<file path="config.mk">
export PLATFORM = asap7
export DESIGN_NAME = spad_port_ctrl
export DESIGN_NICKNAME = d
export VERILOG_FILES = /design/src/rtl/spad_port_ctrl.sv
export SDC_FILE = /design/constraint.sdc
export NUM_CORES = 1
export LEC_CHECK = 0
export BUFFER_PORTS_ARGS = -buffer_cell BUFx2_ASAP7_75t_R
export CORE_AREA = 0.5 0.5 17.7 17.9
export CORNER = BC
export DETAILED_ROUTE_END_ITERATION = 12
export DIE_AREA = 0 0 18.2 18.4
export PLACE_DENSITY = 0.5
export SLEW_MARGIN = 10
export SYNTH_ARGS = -nofsm -noshare
export SYNTH_HDL_FRONTEND = slang
export SYNTH_SLANG_ARGS = --single-unit
</file>
<file path="constraint.sdc">
# times in ps, capacitances in fF
create_clock -name clk -period 210 [get_ports clk]
set_input_delay 21 -clock clk [delete_from_list [all_inputs] [get_ports clk]]
set_output_delay 21 -clock clk [all_outputs]
set_load 5 [all_outputs]
</file>
<file path="src/rtl/spad_port_ctrl.sv">
// rtl/spad_port_ctrl.sv - single-port scratchpad access controller with read-response handshake
// Optional zero-fill engine enabled by defining SPAD_CLEAR_EN.
module spad_port_ctrl #(
  parameter int ADDR_WIDTH = 5,
  parameter int DATA_WIDTH = 128
) (
  input  logic                  clk,
  input  logic                  rst,
  input  logic                  req_valid,
  output logic                  req_ready,
  input  logic                  req_we,
  input  logic [ADDR_WIDTH-1:0] req_addr,
  input  logic [DATA_WIDTH-1:0] req_wdata,
  output logic                  rsp_valid,
  input  logic                  rsp_ready,
  output logic [DATA_WIDTH-1:0] rsp_rdata,
  output logic                  ram_cs,
  output logic                  ram_we,
  output logic [ADDR_WIDTH-1:0] ram_addr,
  output logic [DATA_WIDTH-1:0] ram_din,
  input  logic [DATA_WIDTH-1:0] ram_dout,
  input  logic                  start_clear,
  output logic                  busy
);

`ifdef SPAD_CLEAR_EN
  typedef enum logic [1:0] {IDLE, RD_PEND, CLEAR} state_t;
`else
  typedef enum logic {IDLE, RD_PEND} state_t;
`endif

  state_t                  state, state_nxt;
  logic [ADDR_WIDTH-1:0]   addr_q;
  logic [ADDR_WIDTH-1:0]   clr_addr;
  logic                    accept;
  logic                    clearing;
  logic                    clear_go;

`ifdef SPAD_CLEAR_EN
  logic [ADDR_WIDTH:0] clr_cnt;
  logic                clr_last;

  assign clearing = (state == CLEAR);
  assign clear_go = (state == IDLE) && start_clear;
  assign clr_addr = clr_cnt[ADDR_WIDTH-1:0];
  assign clr_last = (clr_cnt == {1'b0, {ADDR_WIDTH{1'b1}}});

  always_ff @(posedge clk) begin
    if (rst || clear_go) clr_cnt <= '0;
    else if (clearing)   clr_cnt <= clr_cnt + (ADDR_WIDTH+1)'(1);
  end
`else
  logic unused_start_clear;

  assign clearing           = 1'b0;
  assign clear_go           = 1'b0;
  assign clr_addr           = '0;
  assign unused_start_clear = start_clear;
`endif

  assign busy      = clearing;
  assign rsp_valid = (state == RD_PEND);
  assign rsp_rdata = ram_dout;
  // A clear request in IDLE takes priority over a same-cycle access.
  assign req_ready = !rst && !clearing && !clear_go && (!rsp_valid || rsp_ready);
  assign accept    = req_valid && req_ready;

  // ram_addr falls back to the held address so ram_dout stays stable while a response stalls.
  always_comb begin
    ram_cs   = 1'b0;
    ram_we   = 1'b0;
    ram_addr = addr_q;
    ram_din  = req_wdata;
    if (accept) begin
      ram_cs   = 1'b1;
      ram_we   = req_we;
      ram_addr = req_addr;
    end else if (clearing && !rst) begin
      ram_cs   = 1'b1;
      ram_we   = 1'b1;
      ram_addr = clr_addr;
      ram_din  = '0;
    end
  end

  always_comb begin
    state_nxt = state;
    case (state)
      IDLE: begin
        if (accept && !req_we) state_nxt = RD_PEND;
`ifdef SPAD_CLEAR_EN
        if (clear_go) state_nxt = CLEAR;
`endif
      end
      RD_PEND: begin
        if (rsp_ready) state_nxt = (accept && !req_we) ? RD_PEND : IDLE;
      end
`ifdef SPAD_CLEAR_EN
      CLEAR: begin
        if (clr_last) state_nxt = IDLE;
      end
`endif
      default: state_nxt = IDLE;
    endcase
  end

  always_ff @(posedge clk) begin
    if (rst) begin
      state  <= IDLE;
      addr_q <= '0;
    end else begin
      state <= state_nxt;
      if (accept) addr_q <= req_addr;
    end
  end

endmodule

</file>
== Yosys cells after proc, flatten, opt, wreduce, memory -nomap -nowiden ==
Cells that the tools add are included.
Widths: inputs -> output; s select.
Storage, ports and cells
  bits in registers: 6
  input port bits: 267
  output and inout port bits: 266
  word-level logic and storage cells: 16
Cells by class
  muxes and demuxes: 6
  bitwise gates (word level): 1
  reductions and logical operators: 7
Operators by type and width (number)
  $mux 5: 1
  $mux 1: 4
  $logic_and 1x1->1: 3
  $logic_not 1->1: 3
  $pmux 1 s2: 1
  $logic_or 1x1->1: 1
  $not 1->1: 1

== Logic depth before layout (Yosys ltp) ==
Gate-level depths: netlist of the first run.
  depth in word-level cells: 8
  mapped depth: 5
  mapped depth without buffers: 3

== Least setup slack after synthesis of the first run ==
OpenSTA, ideal clock, no wires.
  kind: register -> output
  start: register state, in the netlist rsp_valid
  end: output port ram_addr[0]
  data arrival time: 112.0 ps
  data required time: 189.0 ps
  setup slack: 77.0 ps
  stages on the path, launching flop included: 4
  path buffers: 1
  path through: DFFHQNx1 -> OA211x2 -> BUFx6f -> OAI22x1
On the way
  word-level cells in the longest chain between the ends: 5
Ends and longest elaborated chain
  start, declared: line 32  | state_t state, state_nxt;
  start signal, assigned: line 112  | state <= state_nxt;
  $logic_not 1->1: line 65  | assign req_ready = !rst && !clearing && !clear_go && (!rsp_valid || rsp_ready);
  $logic_or 1x1->1: line 65
  $logic_and 1x1->1: line 65
  $logic_and 1x1->1: line 66  | assign accept = req_valid && req_ready;
  $mux 5: line 74  | if (accept) begin
  end, declared: line 19  | output logic [ADDR_WIDTH-1:0] ram_addr,
Every way passes these cells.

== Final worst setup path of the first run ==
  start: register state, in the netlist rsp_valid
  end: output port ram_we
On the way
  word-level cells in the longest chain between the ends: 5
Ends and longest elaborated chain
  $logic_not 1->1: line 65
  $logic_or 1x1->1: line 65
  $logic_and 1x1->1: line 65
  $logic_and 1x1->1: line 66
  $mux 1: line 74
  end, declared: line 18  | output logic ram_we,
Every way passes these cells.

==> insert_results.sql, run 1 <==
INSERT INTO impl_metrics (metric_group, metric, value, unit) VALUES
('layout', 'fill_cells', '1045', ''),
('place', 'finalWeightedCongestion', '0.486', ''),
('timing', 'setup_total_negative_slack', '0', 'ps'),
('layout', 'share_of_post_route_cells_with_drive_strength_above_1', '0.456', ''),
('timing', 'report.final.slew_viol_count', '0', ''),
('clock_network', 'htree_levels', '1', ''),
('timing', 'max-slew-margin-rel', '0.805', ''),
('layout', 'finish.utilization', '0.0347', ''),
('timing', 'hold_slack', '5.14', 'ps'),
('critical_path', 'criticalPathCategory', 'reg2out', ''),
('route', 'detail_route.drc_violations', '0', ''),
('clock_network', 'cts_tree', 'built', ''),
('timing', 'timing.final.setup_violations', '0', ''),
('pwr', 'power.static_leakage', '3.72', 'nW'),
('floorplan', 'start_util', '0.0815', ''),
('floorplan', 'die_area', '335', 'µm²'),
('clock_network', 'post_cts_resize_count', '0', ''),
('clock_network', 'cts-root-buf', 'BUFx4', ''),
('yosys', 'post_synth_inst_count', '297', ''),
('route', 'wirelength', '817', 'µm'),
('run_status', 'run_status', 'finished, final reports clean', ''),
('critical_path', 'timing.critical_path.buf_inv', '1', ''),
('route', 'wl_m2', '37', 'µm'),
('floorplan', 'die_y', '18.4', 'µm'),
('critical_path', 'worst_path_largest_cell_delay', '49', 'ps'),
('timing', 'worst_clock_skew', '0.621', 'ps'),
('timing', 'worst_slew_pin_slew', '62.4', 'ps'),
('layout', 'num-nets-final', '326', ''),
('grt', 'gr-total-overflow', '0', ''),
('yosys', 'synth.ff_latch_count', '6', ''),
('timing', 'max_clock_freq', '5460', 'MHz'),
('route', 'wl_per_cell', '4.42', 'µm'),
('critical_path', 'slowest_stage_cell_cp', 'DFFHQNx1', ''),
('route', 'routed_via_density', '5.64', ''),
('route', 'm4WireLength', '235', 'µm'),
('clock_network', 'cts_max_path_buffers', '2', ''),
('critical_path', 'worstSetupStartpointType', 'flip-flop', ''),
('floorplan', 'fp.dieW', '18.2', 'µm'),
('timing', 'grt_setup_unrepaired', 'false', ''),
('yosys', 'synth_seq_area_share', '0.0726', ''),
('flow_run', 'drv_cap', '0', ''),
('pwr', 'power_per_cell_area', '13100', 'nW/µm²'),
('layout', 'layout.cells.most_common', 'BUFx2', ''),
('clock_network', 'cts_buffers', '3', ''),
('critical_path', 'cp_max_fo', '7', ''),
('hold_path', 'worst_hold_path_type', 'in2reg', ''),
('floorplan', 'placeableCoreArea', '296', 'µm²'),
('route', 'final_antenna_net_count', '0', ''),
('route', 'drt_first_pass_iters', '2', ''),
('layout', 'areaGrowthSynthToFinish', '-57.4', '%'),
('critical_path', 'cp_data_required_time', '189', 'ps'),
('grt', 'grt_pass1_wl', '921', 'µm'),
('route', 'm3RoutedLength', '138', 'µm'),
('layout', 'antenna_cells', '0', ''),
('clock_network', 'clk-insertion-delay-late', '34', 'ps'),
('grt', 'grt_pass1_vias', '1108', ''),
('timing', 'final_hold_viol_count', '0', ''),
('layout', 'mostFrequentLayoutCells', '18 x BUFx2, 6 x OAI22x1, 6 x DFFHQNx1', ''),
('place', 'place.detailed.hpwl', '696', 'µm'),
('critical_path', 'timing.critical_path.cells', 'OA211x2 -> AND2x4 -> BUFx2', ''),
('pwr', 'max-vdd-ir-drop', '1.07', 'mV'),
('clock_network', 'tritoncts_num_sinks', '6', ''),
('timing', 'timing.final.crit_period', '183', 'ps'),
('clock_network', 'clk_transition_reported_paths', '8', 'ps'),
('grt', 'grt_usage', '0.0278', ''),
('place', 'numPortBuffers', '18', ''),
('clock_network', 'post-cts-setup-buffers', '0', ''),
('grt', 'grt_start_max_net_pins', '11', ''),
('floorplan', 'rows', '64', ''),
('yosys', 'yosys_warnings', '1', ''),
('yosys', 'synthDistinctLibCells', '16', ''),
('timing', 'post-route-period-util', '0.872', ''),
('layout', 'post-route-cell-area', '10.3', 'µm²'),
('critical_path', 'critical-path-top-delay-family', 'flip-flops', ''),
('yosys', 'mean_instance_size_in_the_synthesized_netlist', '0.0812', 'µm²'),
('pwr', 'total_power', '0.000135', 'W'),
('place', 'placed_cell_area', '9.97', 'µm²'),
('clock_network', 'holdBufCountCts', '0', ''),
('route', 'dr.first_iter.drc_count', '20', ''),
('floorplan', 'pin_count', '533', ''),
('critical_path', 'critical_path.endpoint_type', 'output pin', ''),
('yosys', 'postSynthNetCount', '564', ''),
('route', 'detailroute.via_count', '1044', ''),
('critical_path', 'cp_data_arrival_time', '162', 'ps'),
('yosys', 'netlist_area', '24.1', 'µm²');
-- cells in the mapped netlist, drive strengths merged --
cell	count	area [µm²]
OA21	1	0.102
BUF	261	19.2
OA211	1	0.117
NOR2	5	0.437
TIELO	1	0.0437
OAI21	1	0.117
NAND2	5	0.437
AND2	2	0.233
INV	3	0.233
OAI22	6	0.875
DFFHQN	6	1.75
AO32	5	0.583
-- where the power goes --
group | total (W) | internal [W] | switching, W
Clock | 0.0000485 | 0.0000338 | 0.0000146
Combinational | 0.0000372 | 0.0000141 | 0.0000231
Sequential | 0.0000495 | 0.0000467 | 0.00000278
Total | 0.000135 | 0.0000946 | 0.0000405
-- final timing paths --
check / start / depth (start not counted) / endpoint / slack, ps
hold / removal: req_addr[3] / 2 / addr_q[3]$_SDFF_PP0_ / 5
hold reg to reg: addr_q[0]$_SDFF_PP0_ / 2 / addr_q[0]$_SDFF_PP0_ / 53
setup / recovery: rsp_valid$_SDFF_PP0_ / 3 / ram_we / 27
setup reg to reg: rsp_valid$_SDFF_PP0_ / 2 / addr_q[1]$_SDFF_PP0_ / 86
-- state kept, by name, indices dropped and copies added (netlist names) --
| signal | cells |
|---|---|
| rsp_valid | 1 |
| addr_q | 5 |
-- cells by family (layout without fill, tap and decap cells) --
logic type / Yosys count / count (layout) / synth area share
AOI/OAI and AO/OA: 14 / 14 / 0.0744
buffers and inverters: 264 / 24 / 0.805
DFF: 6 / 6 / 0.0726
other: 1 / 1 / 0.00181
and+or+nand+nor: 12 / 12 / 0.0459
-- per-stage QoR --
stage / worst slack [ps] / instances
after detailed placement: 47.1 / 182
after floorplan: 77.0 / 297
after CTS: 20.6 / 185
after global routing: 18.8 / 185
after global placement: 47.0 / 182
final: 26.9 / 185
-- layer usage --
layer / GRT usage / up-vias / part of all wire
M7: 0.0116 / - / 0.044
M6: 0.0250 / 16 / 0.072
M5: 0.0630 / 138 / 0.38
M4: 0.0396 / 425 / 0.29
M3: 0.0202 / 83 / 0.17
M2: 0.00676 / 206 / 0.045
M1: - / 176 / -
-- final cells by class --
| class | instances | area, µm² | share of cell area |
|---|---|---|---|
| tie cells | 1 | 0.0437 | 0.00426 |
| clock buffers | 3 | 0.306 | 0.0298 |
| repair buffers | 18 | 1.31 | 0.128 |
| flip-flops and latches | 6 | 1.75 | 0.170 |
| multi-input cells | 26 | 2.90 | 0.282 |
| well taps | 128 | 3.73 | 0.363 |
| inverters | 3 | 0.233 | 0.0227 |
Power figures use the tool's default switching activity.
==> run 2, diff against run 1 <==
- GPL_TIMING_DRIVEN: default -> 0
==> insert_results.sql, run 2 (same netlist as run 1, synthesis figures left out) <==
INSERT INTO impl_metrics (metric_group, metric, value, unit) VALUES
('layout', 'max_flop_register', 'addr_q', ''),
('route', 'final_antenna_net_count', '0', ''),
('clock_network', 'post-cts-setup-buffers', '0', ''),
('hold_path', 'worst_min_path_start', 'req_addr[4]', ''),
('floorplan', 'start_util', '0.0815', ''),
('layout', 'fill_cells', '1212', ''),
('pwr', 'net-switching-power', '0.000265', 'W'),
('clock_network', 'clk_transition_reported_paths', '10', 'ps'),
('pwr', 'share_seq_of_total_power', '0.093', ''),
('critical_path', 'worst_r2r_endpoint', 'addr_q[1]$_SDFF_PP0_', ''),
('route', 'm3RoutedLength', '497', 'µm'),
('place', 'pre_cts_ws', '56.7', 'ps'),
('layout', 'antenna_cells', '0', ''),
('clock_network', 'htree_levels', '1', ''),
('flow_run', 'drv_cap', '0', ''),
('route', 'routed_via_density', '4.92', ''),
('critical_path', 'cp_data_required_time', '189', 'ps'),
('layout', 'num-nets-final', '841', ''),
('pwr', 'power.static_leakage', '26.4', 'nW'),
('timing', 'final_hold_viol_count', '0', ''),
('clock_network', 'cts-root-buf', 'BUFx4', ''),
('clock_network', 'cts_buffers', '3', ''),
('grt', 'gr-total-overflow', '0', ''),
('route', 'detail_route.drc_violations', '0', ''),
('layout', 'largest_register_ff_count', '5', ''),
('timing', 'worst_clock_skew', '1.19', 'ps'),
('layout', 'areaGrowthSynthToFinish', '99.0', '%'),
('grt', 'grt_usage', '0.0424', ''),
('critical_path', 'criticalPathCategory', 'reg2out', ''),
('route', 'wirelength', '1.31', 'mm'),
('hold_path', 'worst_hold_path_type', 'in2reg', ''),
('critical_path', 'critical_path.endpoint_type', 'output pin', ''),
('pwr', 'max-vdd-ir-drop', '1.01', 'mV'),
('clock_network', 'post_cts_resize_count', '0', ''),
('floorplan', 'die_area', '335', 'µm²'),
('floorplan', 'pin_count', '533', ''),
('route', 'dr.first_iter.drc_count', '27', ''),
('grt', 'grt_pass1_wl', '1.72', 'mm'),
('floorplan', 'fp.dieW', '18.2', 'µm'),
('timing', 'report.final.slew_viol_count', '0', ''),
('critical_path', 'cp_max_fo', '7', ''),
('timing', 'worst_slew_pin_slew', '70.5', 'ps'),
('clock_network', 'holdBufCountCts', '0', ''),
('clock_network', 'clk-insertion-delay-late', '36', 'ps'),
('pwr', 'clockPowerShare', '0.103', ''),
('layout', 'layout.cells.most_common', 'BUFx2', ''),
('route', 'detailroute.via_count', '3446', ''),
('timing', 'grt_setup_unrepaired', 'false', ''),
('timing', 'max_clock_freq', '5340', 'MHz'),
('route', 'wl_per_cell', '1.87', 'µm'),
('pwr', 'power_per_cell_area', '11000', 'nW/µm²'),
('place', 'numPortBuffers', '272', ''),
('hold_path', 'holdPathStages', '2', ''),
('clock_network', 'cts_max_path_buffers', '2', ''),
('pwr', 'cell_internal_pwr', '0.000262', 'W'),
('floorplan', 'rows', '64', ''),
('grt', 'grt_start_max_net_pins', '11', ''),
('hold_path', 'worst_hold_path.endpoint', 'addr_q[4]$_SDFF_PP0_', ''),
('clock_network', 'tritoncts_num_sinks', '6', ''),
('place', 'place.detailed.hpwl', '1.23', 'mm'),
('pwr', 'p_sw_frac', '0.503', ''),
('route', 'wl_m2', '308', 'µm'),
('layout', 'mostFrequentLayoutCells', '530 x BUFx2, 6 x OAI22x1, 6 x DFFHQNx1', ''),
('clock_network', 'cts_tree', 'built', ''),
('critical_path', 'cp_data_arrival_time', '166', 'ps'),
('route', 'm4WireLength', '308', 'µm'),
('timing', 'post-route-period-util', '0.891', ''),
('critical_path', 'worstSetupStartpointType', 'flip-flop', ''),
('timing', 'setup_ws', '22.9', 'ps'),
('timing', 'timing.final.setup_violations', '0', ''),
('place', 'finalWeightedCongestion', '0.663', ''),
('floorplan', 'die_y', '18.4', 'µm'),
('critical_path', 'r2r-start', 'rsp_valid$_SDFF_PP0_', ''),
('grt', 'grt_pass1_vias', '3763', ''),
('floorplan', 'placeableCoreArea', '296', 'µm²'),
('timing', 'timing.final.crit_period', '187', 'ps'),
('critical_path', 'reg2regPathDepth', '2', ''),
('timing', 'setup_total_negative_slack', '0', 'ps'),
('pwr', 'part_of_the_power_in_combinational_logic', '0.803', ''),
('run_status', 'run_status', 'finished, final reports clean', ''),
('route', 'drt_first_pass_iters', '2', ''),
('timing', 'max-slew-margin-rel', '0.780', ''),
('critical_path', 'register_to_register_setup_slack', '79', 'ps'),
('layout', 'share_of_post_route_cells_with_drive_strength_above_1', '0.946', '');
==> run 2: power groups by stage <==
stage	Clock [W]	Combinational (W)	Sequential (W)
2_1_floorplan	0	0.000296	0.0000502
3_3_place_gp	0	0.000425	0.0000504
3_5_place_dp	0	0.000425	0.0000504
4_1_cts	0.0000562	0.000425	0.0000493
5_1_grt	0.0000580	0.000434	0.0000494
6_report	0.0000544	0.000424	0.0000493
==> run 2: critical path, cell delays in order (launching register included) <==
cell,delay [ps]
DFFHQNx1,48
OA211x2,28
BUFx6f,16
OAI22x1,11
BUFx2,23
==> run 2: worst max path at each step <==
stage,startpoint,endpoint,slack [ps],depth (start not counted)
after floorplan,rsp_valid$_SDFF_PP0_,ram_addr[0],77,3
after global placement,rst,ram_addr[1],57,6
after detailed placement,rst,ram_addr[0],57,6
after CTS,rsp_valid$_SDFF_PP0_,ram_addr[1],18,3
after global routing,rsp_valid$_SDFF_PP0_,ram_addr[1],13,3
final,rsp_valid$_SDFF_PP0_,ram_addr[1],23,4
==> run 2: per-stage QoR <==
| stage | std cells | power (W) | util | hold WS [ps] | instance area [µm²] |
|---|---|---|---|---|---|
| 6_report | 700 | 0.000527 | 0.162 | 2.97 | 48.0 |
| 5_1_grt | 700 | 0.000541 | 0.162 | 2.59 | 48.0 |
| 4_1_cts | 700 | 0.000531 | 0.162 | 0.798 | 48.0 |
| 3_5_place_dp | 697 | 0.000475 | 0.161 | 41.1 | 47.7 |
| 3_3_place_gp | 697 | 0.000476 | 0.161 | 41.0 | 47.7 |
| 2_1_floorplan | 297 | 0.000346 | - | 27.0 | 24.1 |
==> run 2: area by class of cell <==
type | count | area, µm² | share of cell area
well taps | 128 | 3.73 | 0.0778
clock buffers | 3 | 0.306 | 0.00638
flip-flops and latches | 6 | 1.75 | 0.0365
inverters | 3 | 0.233 | 0.00486
tie cells | 1 | 0.0437 | 0.000912
plain buffers | 261 | 19.2 | 0.400
multi-input cells | 26 | 2.90 | 0.0605
repair buffers | 272 | 19.8 | 0.413
==> run 2: metal layers <==
metal | vias to the layer above | global-route usage
M4 | 294 | 0.0391
M7 | - | 0
M2 | 1297 | 0.0572
M3 | 641 | 0.0768
M5 | 8 | 0.0394
M1 | 1206 | -
M6 | 0 | 0
==> run 3, diff against run 2 <==
- HOLD_SLACK_MARGIN: default -> 5.0
- MAX_ROUTING_LAYER: default -> M5
==> insert_results.sql, run 3 (same netlist as run 1, synthesis figures left out) <==
INSERT INTO impl_metrics (metric_group, metric, value, unit) VALUES
('timing', 'max_clock_freq', '5340', 'MHz'),
('pwr', 'cell_internal_pwr', '0.000265', 'W'),
('clock_network', 'clk-insertion-delay-late', '35', 'ps'),
('pwr', 'part_of_the_power_in_combinational_logic', '0.805', ''),
('route', 'detail_route.drc_violations', '0', ''),
('layout', 'seqCellArea', '1.75', 'µm²'),
('timing', 'post-route-period-util', '0.892', ''),
('hold_path', 'worst_hold_path.endpoint', 'addr_q[3]$_SDFF_PP0_', ''),
('pwr', 'p_sw_frac', '0.501', ''),
('clock_network', 'clk_transition_reported_paths', '10', 'ps'),
('timing', 'grt_setup_unrepaired', 'false', ''),
('pwr', 'power.static_leakage', '26.7', 'nW'),
('layout', 'mostFrequentLayoutCells', '537 x BUFx2, 6 x OAI22x1, 6 x DFFHQNx1', ''),
('critical_path', 'critical_path.endpoint_type', 'output pin', ''),
('floorplan', 'die_area', '335', 'µm²'),
('flow_run', 'drv_cap', '0', ''),
('route', 'wl_m2', '340', 'µm'),
('route', 'wirelength', '1.31', 'mm'),
('pwr', 'net-switching-power', '0.000265', 'W'),
('route', 'm4WireLength', '273', 'µm'),
('layout', 'largest_register_ff_count', '5', ''),
('timing', 'timing.final.setup_violations', '0', ''),
('critical_path', 'worstSetupStartpointType', 'flip-flop', ''),
('critical_path', 'slowest_stage_cell_cp', 'DFFHQNx1', ''),
('floorplan', 'rows', '64', ''),
('clock_network', 'tritoncts_num_sinks', '6', ''),
('floorplan', 'start_util', '0.0815', ''),
('place', 'numPortBuffers', '272', ''),
('timing', 'report.final.slew_viol_count', '0', ''),
('timing', 'setup_total_negative_slack', '0', 'ps'),
('route', 'maxUsedRoutingLayer', 'M5', ''),
('layout', 'share_of_post_route_cells_with_drive_strength_above_1', '0.946', ''),
('clock_network', 'htree_levels', '1', ''),
('critical_path', 'cp_data_required_time', '189', 'ps'),
('timing', 'final_hold_viol_count', '0', ''),
('place', 'finalWeightedCongestion', '0.755', ''),
('timing', 'worst_clock_skew', '1.18', 'ps'),
('layout', 'multiInputGateArea', '2.90', 'µm²'),
('route', 'final_antenna_net_count', '0', ''),
('layout', 'fill_cells', '1214', ''),
('pwr', 'power_per_cell_area', '10900', 'nW/µm²'),
('hold_path', 'worst_min_path_start', 'rst', ''),
('critical_path', 'reg2regPathDepth', '2', ''),
('critical_path', 'cp_data_arrival_time', '166', 'ps'),
('clock_network', 'cts_tree', 'built', ''),
('critical_path', 'r2r-start', 'rsp_valid$_SDFF_PP0_', ''),
('hold_path', 'worst_hold_path_type', 'in2reg', ''),
('route', 'm3RoutedLength', '513', 'µm'),
('clock_network', 'post-cts-setup-buffers', '0', ''),
('route', 'dr.first_iter.drc_count', '40', ''),
('critical_path', 'cp_max_fo', '7', ''),
('clock_network', 'cts_max_path_buffers', '2', ''),
('critical_path', 'critical-path-top-delay-family', 'flip-flops', ''),
('critical_path', 'timing.critical_path.cells', 'OA211x2 -> BUFx6f -> OAI22x1 -> BUFx2', ''),
('clock_network', 'cts_buffers', '3', ''),
('layout', 'layout.cells.most_common', 'BUFx2', ''),
('layout', 'antenna_cells', '0', ''),
('pwr', 'max-vdd-ir-drop', '1.01', 'mV'),
('critical_path', 'worst_r2r_endpoint', 'addr_q[1]$_SDFF_PP0_', ''),
('clock_network', 'cts-root-buf', 'BUFx4', ''),
('layout', 'max_flop_register', 'addr_q', ''),
('floorplan', 'die_y', '18.4', 'µm'),
('timing', 'timing.final.crit_period', '187', 'ps'),
('run_status', 'run_status', 'finished, final reports clean', ''),
('grt', 'grt_start_max_net_pins', '11', ''),
('grt', 'grt_pass1_wl', '1.75', 'mm'),
('route', 'routed_via_density', '4.89', ''),
('floorplan', 'placeableCoreArea', '296', 'µm²'),
('critical_path', 'register_to_register_setup_slack', '79', 'ps'),
('pwr', 'share_seq_of_total_power', '0.093', ''),
('floorplan', 'pin_count', '533', ''),
('grt', 'grt_pass1_vias', '3719', ''),
('grt', 'gr-total-overflow', '0', ''),
('pwr', 'clockPowerShare', '0.102', ''),
('layout', 'num-nets-final', '848', ''),
('critical_path', 'timing.critical_path.buf_inv', '2', ''),
('route', 'wl_per_cell', '1.85', 'µm'),
('route', 'drt_first_pass_iters', '2', ''),
('hold_path', 'holdPathStages', '3', ''),
('critical_path', 'worst-path-stages', '4', ''),
('route', 'detailroute.via_count', '3455', ''),
('critical_path', 'worst_path_largest_cell_delay', '48', 'ps'),
('timing', 'worst_slew_pin_slew', '70.7', 'ps'),
('critical_path', 'criticalPathCategory', 'reg2out', ''),
('timing', 'max-slew-margin-rel', '0.779', ''),
('grt', 'grt_usage', '0.0551', ''),
('pwr', 'total_power', '0.000530', 'W'),
('layout', 'areaGrowthSynthToFinish', '101', '%'),
('floorplan', 'fp.dieW', '18.2', 'µm'),
('place', 'place.detailed.hpwl', '1.23', 'mm');
-- run 3: cell count changes in the layout (fill, tap and decap cells not counted) --
cell / delta
BUFx2: +7
-- run 3: power by group through the flow --
| stage | Clock [W] | Sequential [W] | Combinational [W] |
|---|---|---|---|
| 6_report | 0.0000540 | 0.0000493 | 0.000427 |
| 5_1_grt | 0.0000580 | 0.0000494 | 0.000437 |
| 4_1_cts | 0.0000562 | 0.0000493 | 0.000429 |
| 3_5_place_dp | 0 | 0.0000504 | 0.000425 |
| 3_3_place_gp | 0 | 0.0000504 | 0.000425 |
| 2_1_floorplan | 0 | 0.0000502 | 0.000296 |
-- run 3: worst max path at each step --
stage,from,end,slack (ps)
2_1_floorplan,rsp_valid$_SDFF_PP0_,ram_addr[0],77
3_3_place_gp,rst,ram_addr[1],57
3_5_place_dp,rst,ram_addr[0],57
4_1_cts,rsp_valid$_SDFF_PP0_,ram_addr[1],18
5_1_grt,rsp_valid$_SDFF_PP0_,ram_addr[1],13
6_report,rsp_valid$_SDFF_PP0_,ram_addr[2],23
-- run 3: cell type report --
| type | count | area share |
|---|---|---|
| inverters | 3 | 0.00481 |
| repair buffers | 279 | 0.419 |
| clock buffers | 3 | 0.00631 |
| well taps | 128 | 0.0770 |
| multi-input cells | 26 | 0.0598 |
| tie cells | 1 | 0.000902 |
| plain buffers | 261 | 0.396 |
| flip-flops and latches | 6 | 0.0361 |
-- run 3: worst min-delay path, stage by stage --
cell and delay, ps:
BUFx6f 12, NOR2x1 7, AO32x1 14
-- run 3: routing by layer --
| metal | track usage | vias up |
|---|---|---|
| M1 | - | 1220 |
| M2 | 0.0654 | 1360 |
| M3 | 0.0804 | 619 |
| M4 | 0.0302 | 256 |
| M5 | 0.0347 | 0 |
| M6 | - | 0 |
| M7 | - | - |
-- run 3: what timing repair did --
action | 4_1_cts | 5_1_grt
endpoints found under the setup margin | 0 | 0
resized for setup | 0 | 0
hold endpoints to repair | 6 | 0
hold buffers | 7 | 0
-- run 3: per-stage QoR --
stage          instance area [µm²]  hold slack (ps)   util  cells  setup slack, ps
2_1_floorplan                 24.1             27.0      -    297             77.0
3_5_place_dp                  47.7             41.1  0.161    697             56.6
3_3_place_gp                  47.7             41.0  0.161    697             57.1
4_1_cts                       48.5             5.85  0.164    707             17.8
5_1_grt                       48.5             8.00  0.164    707             12.7
6_report                      48.5             7.93  0.164    707             22.8
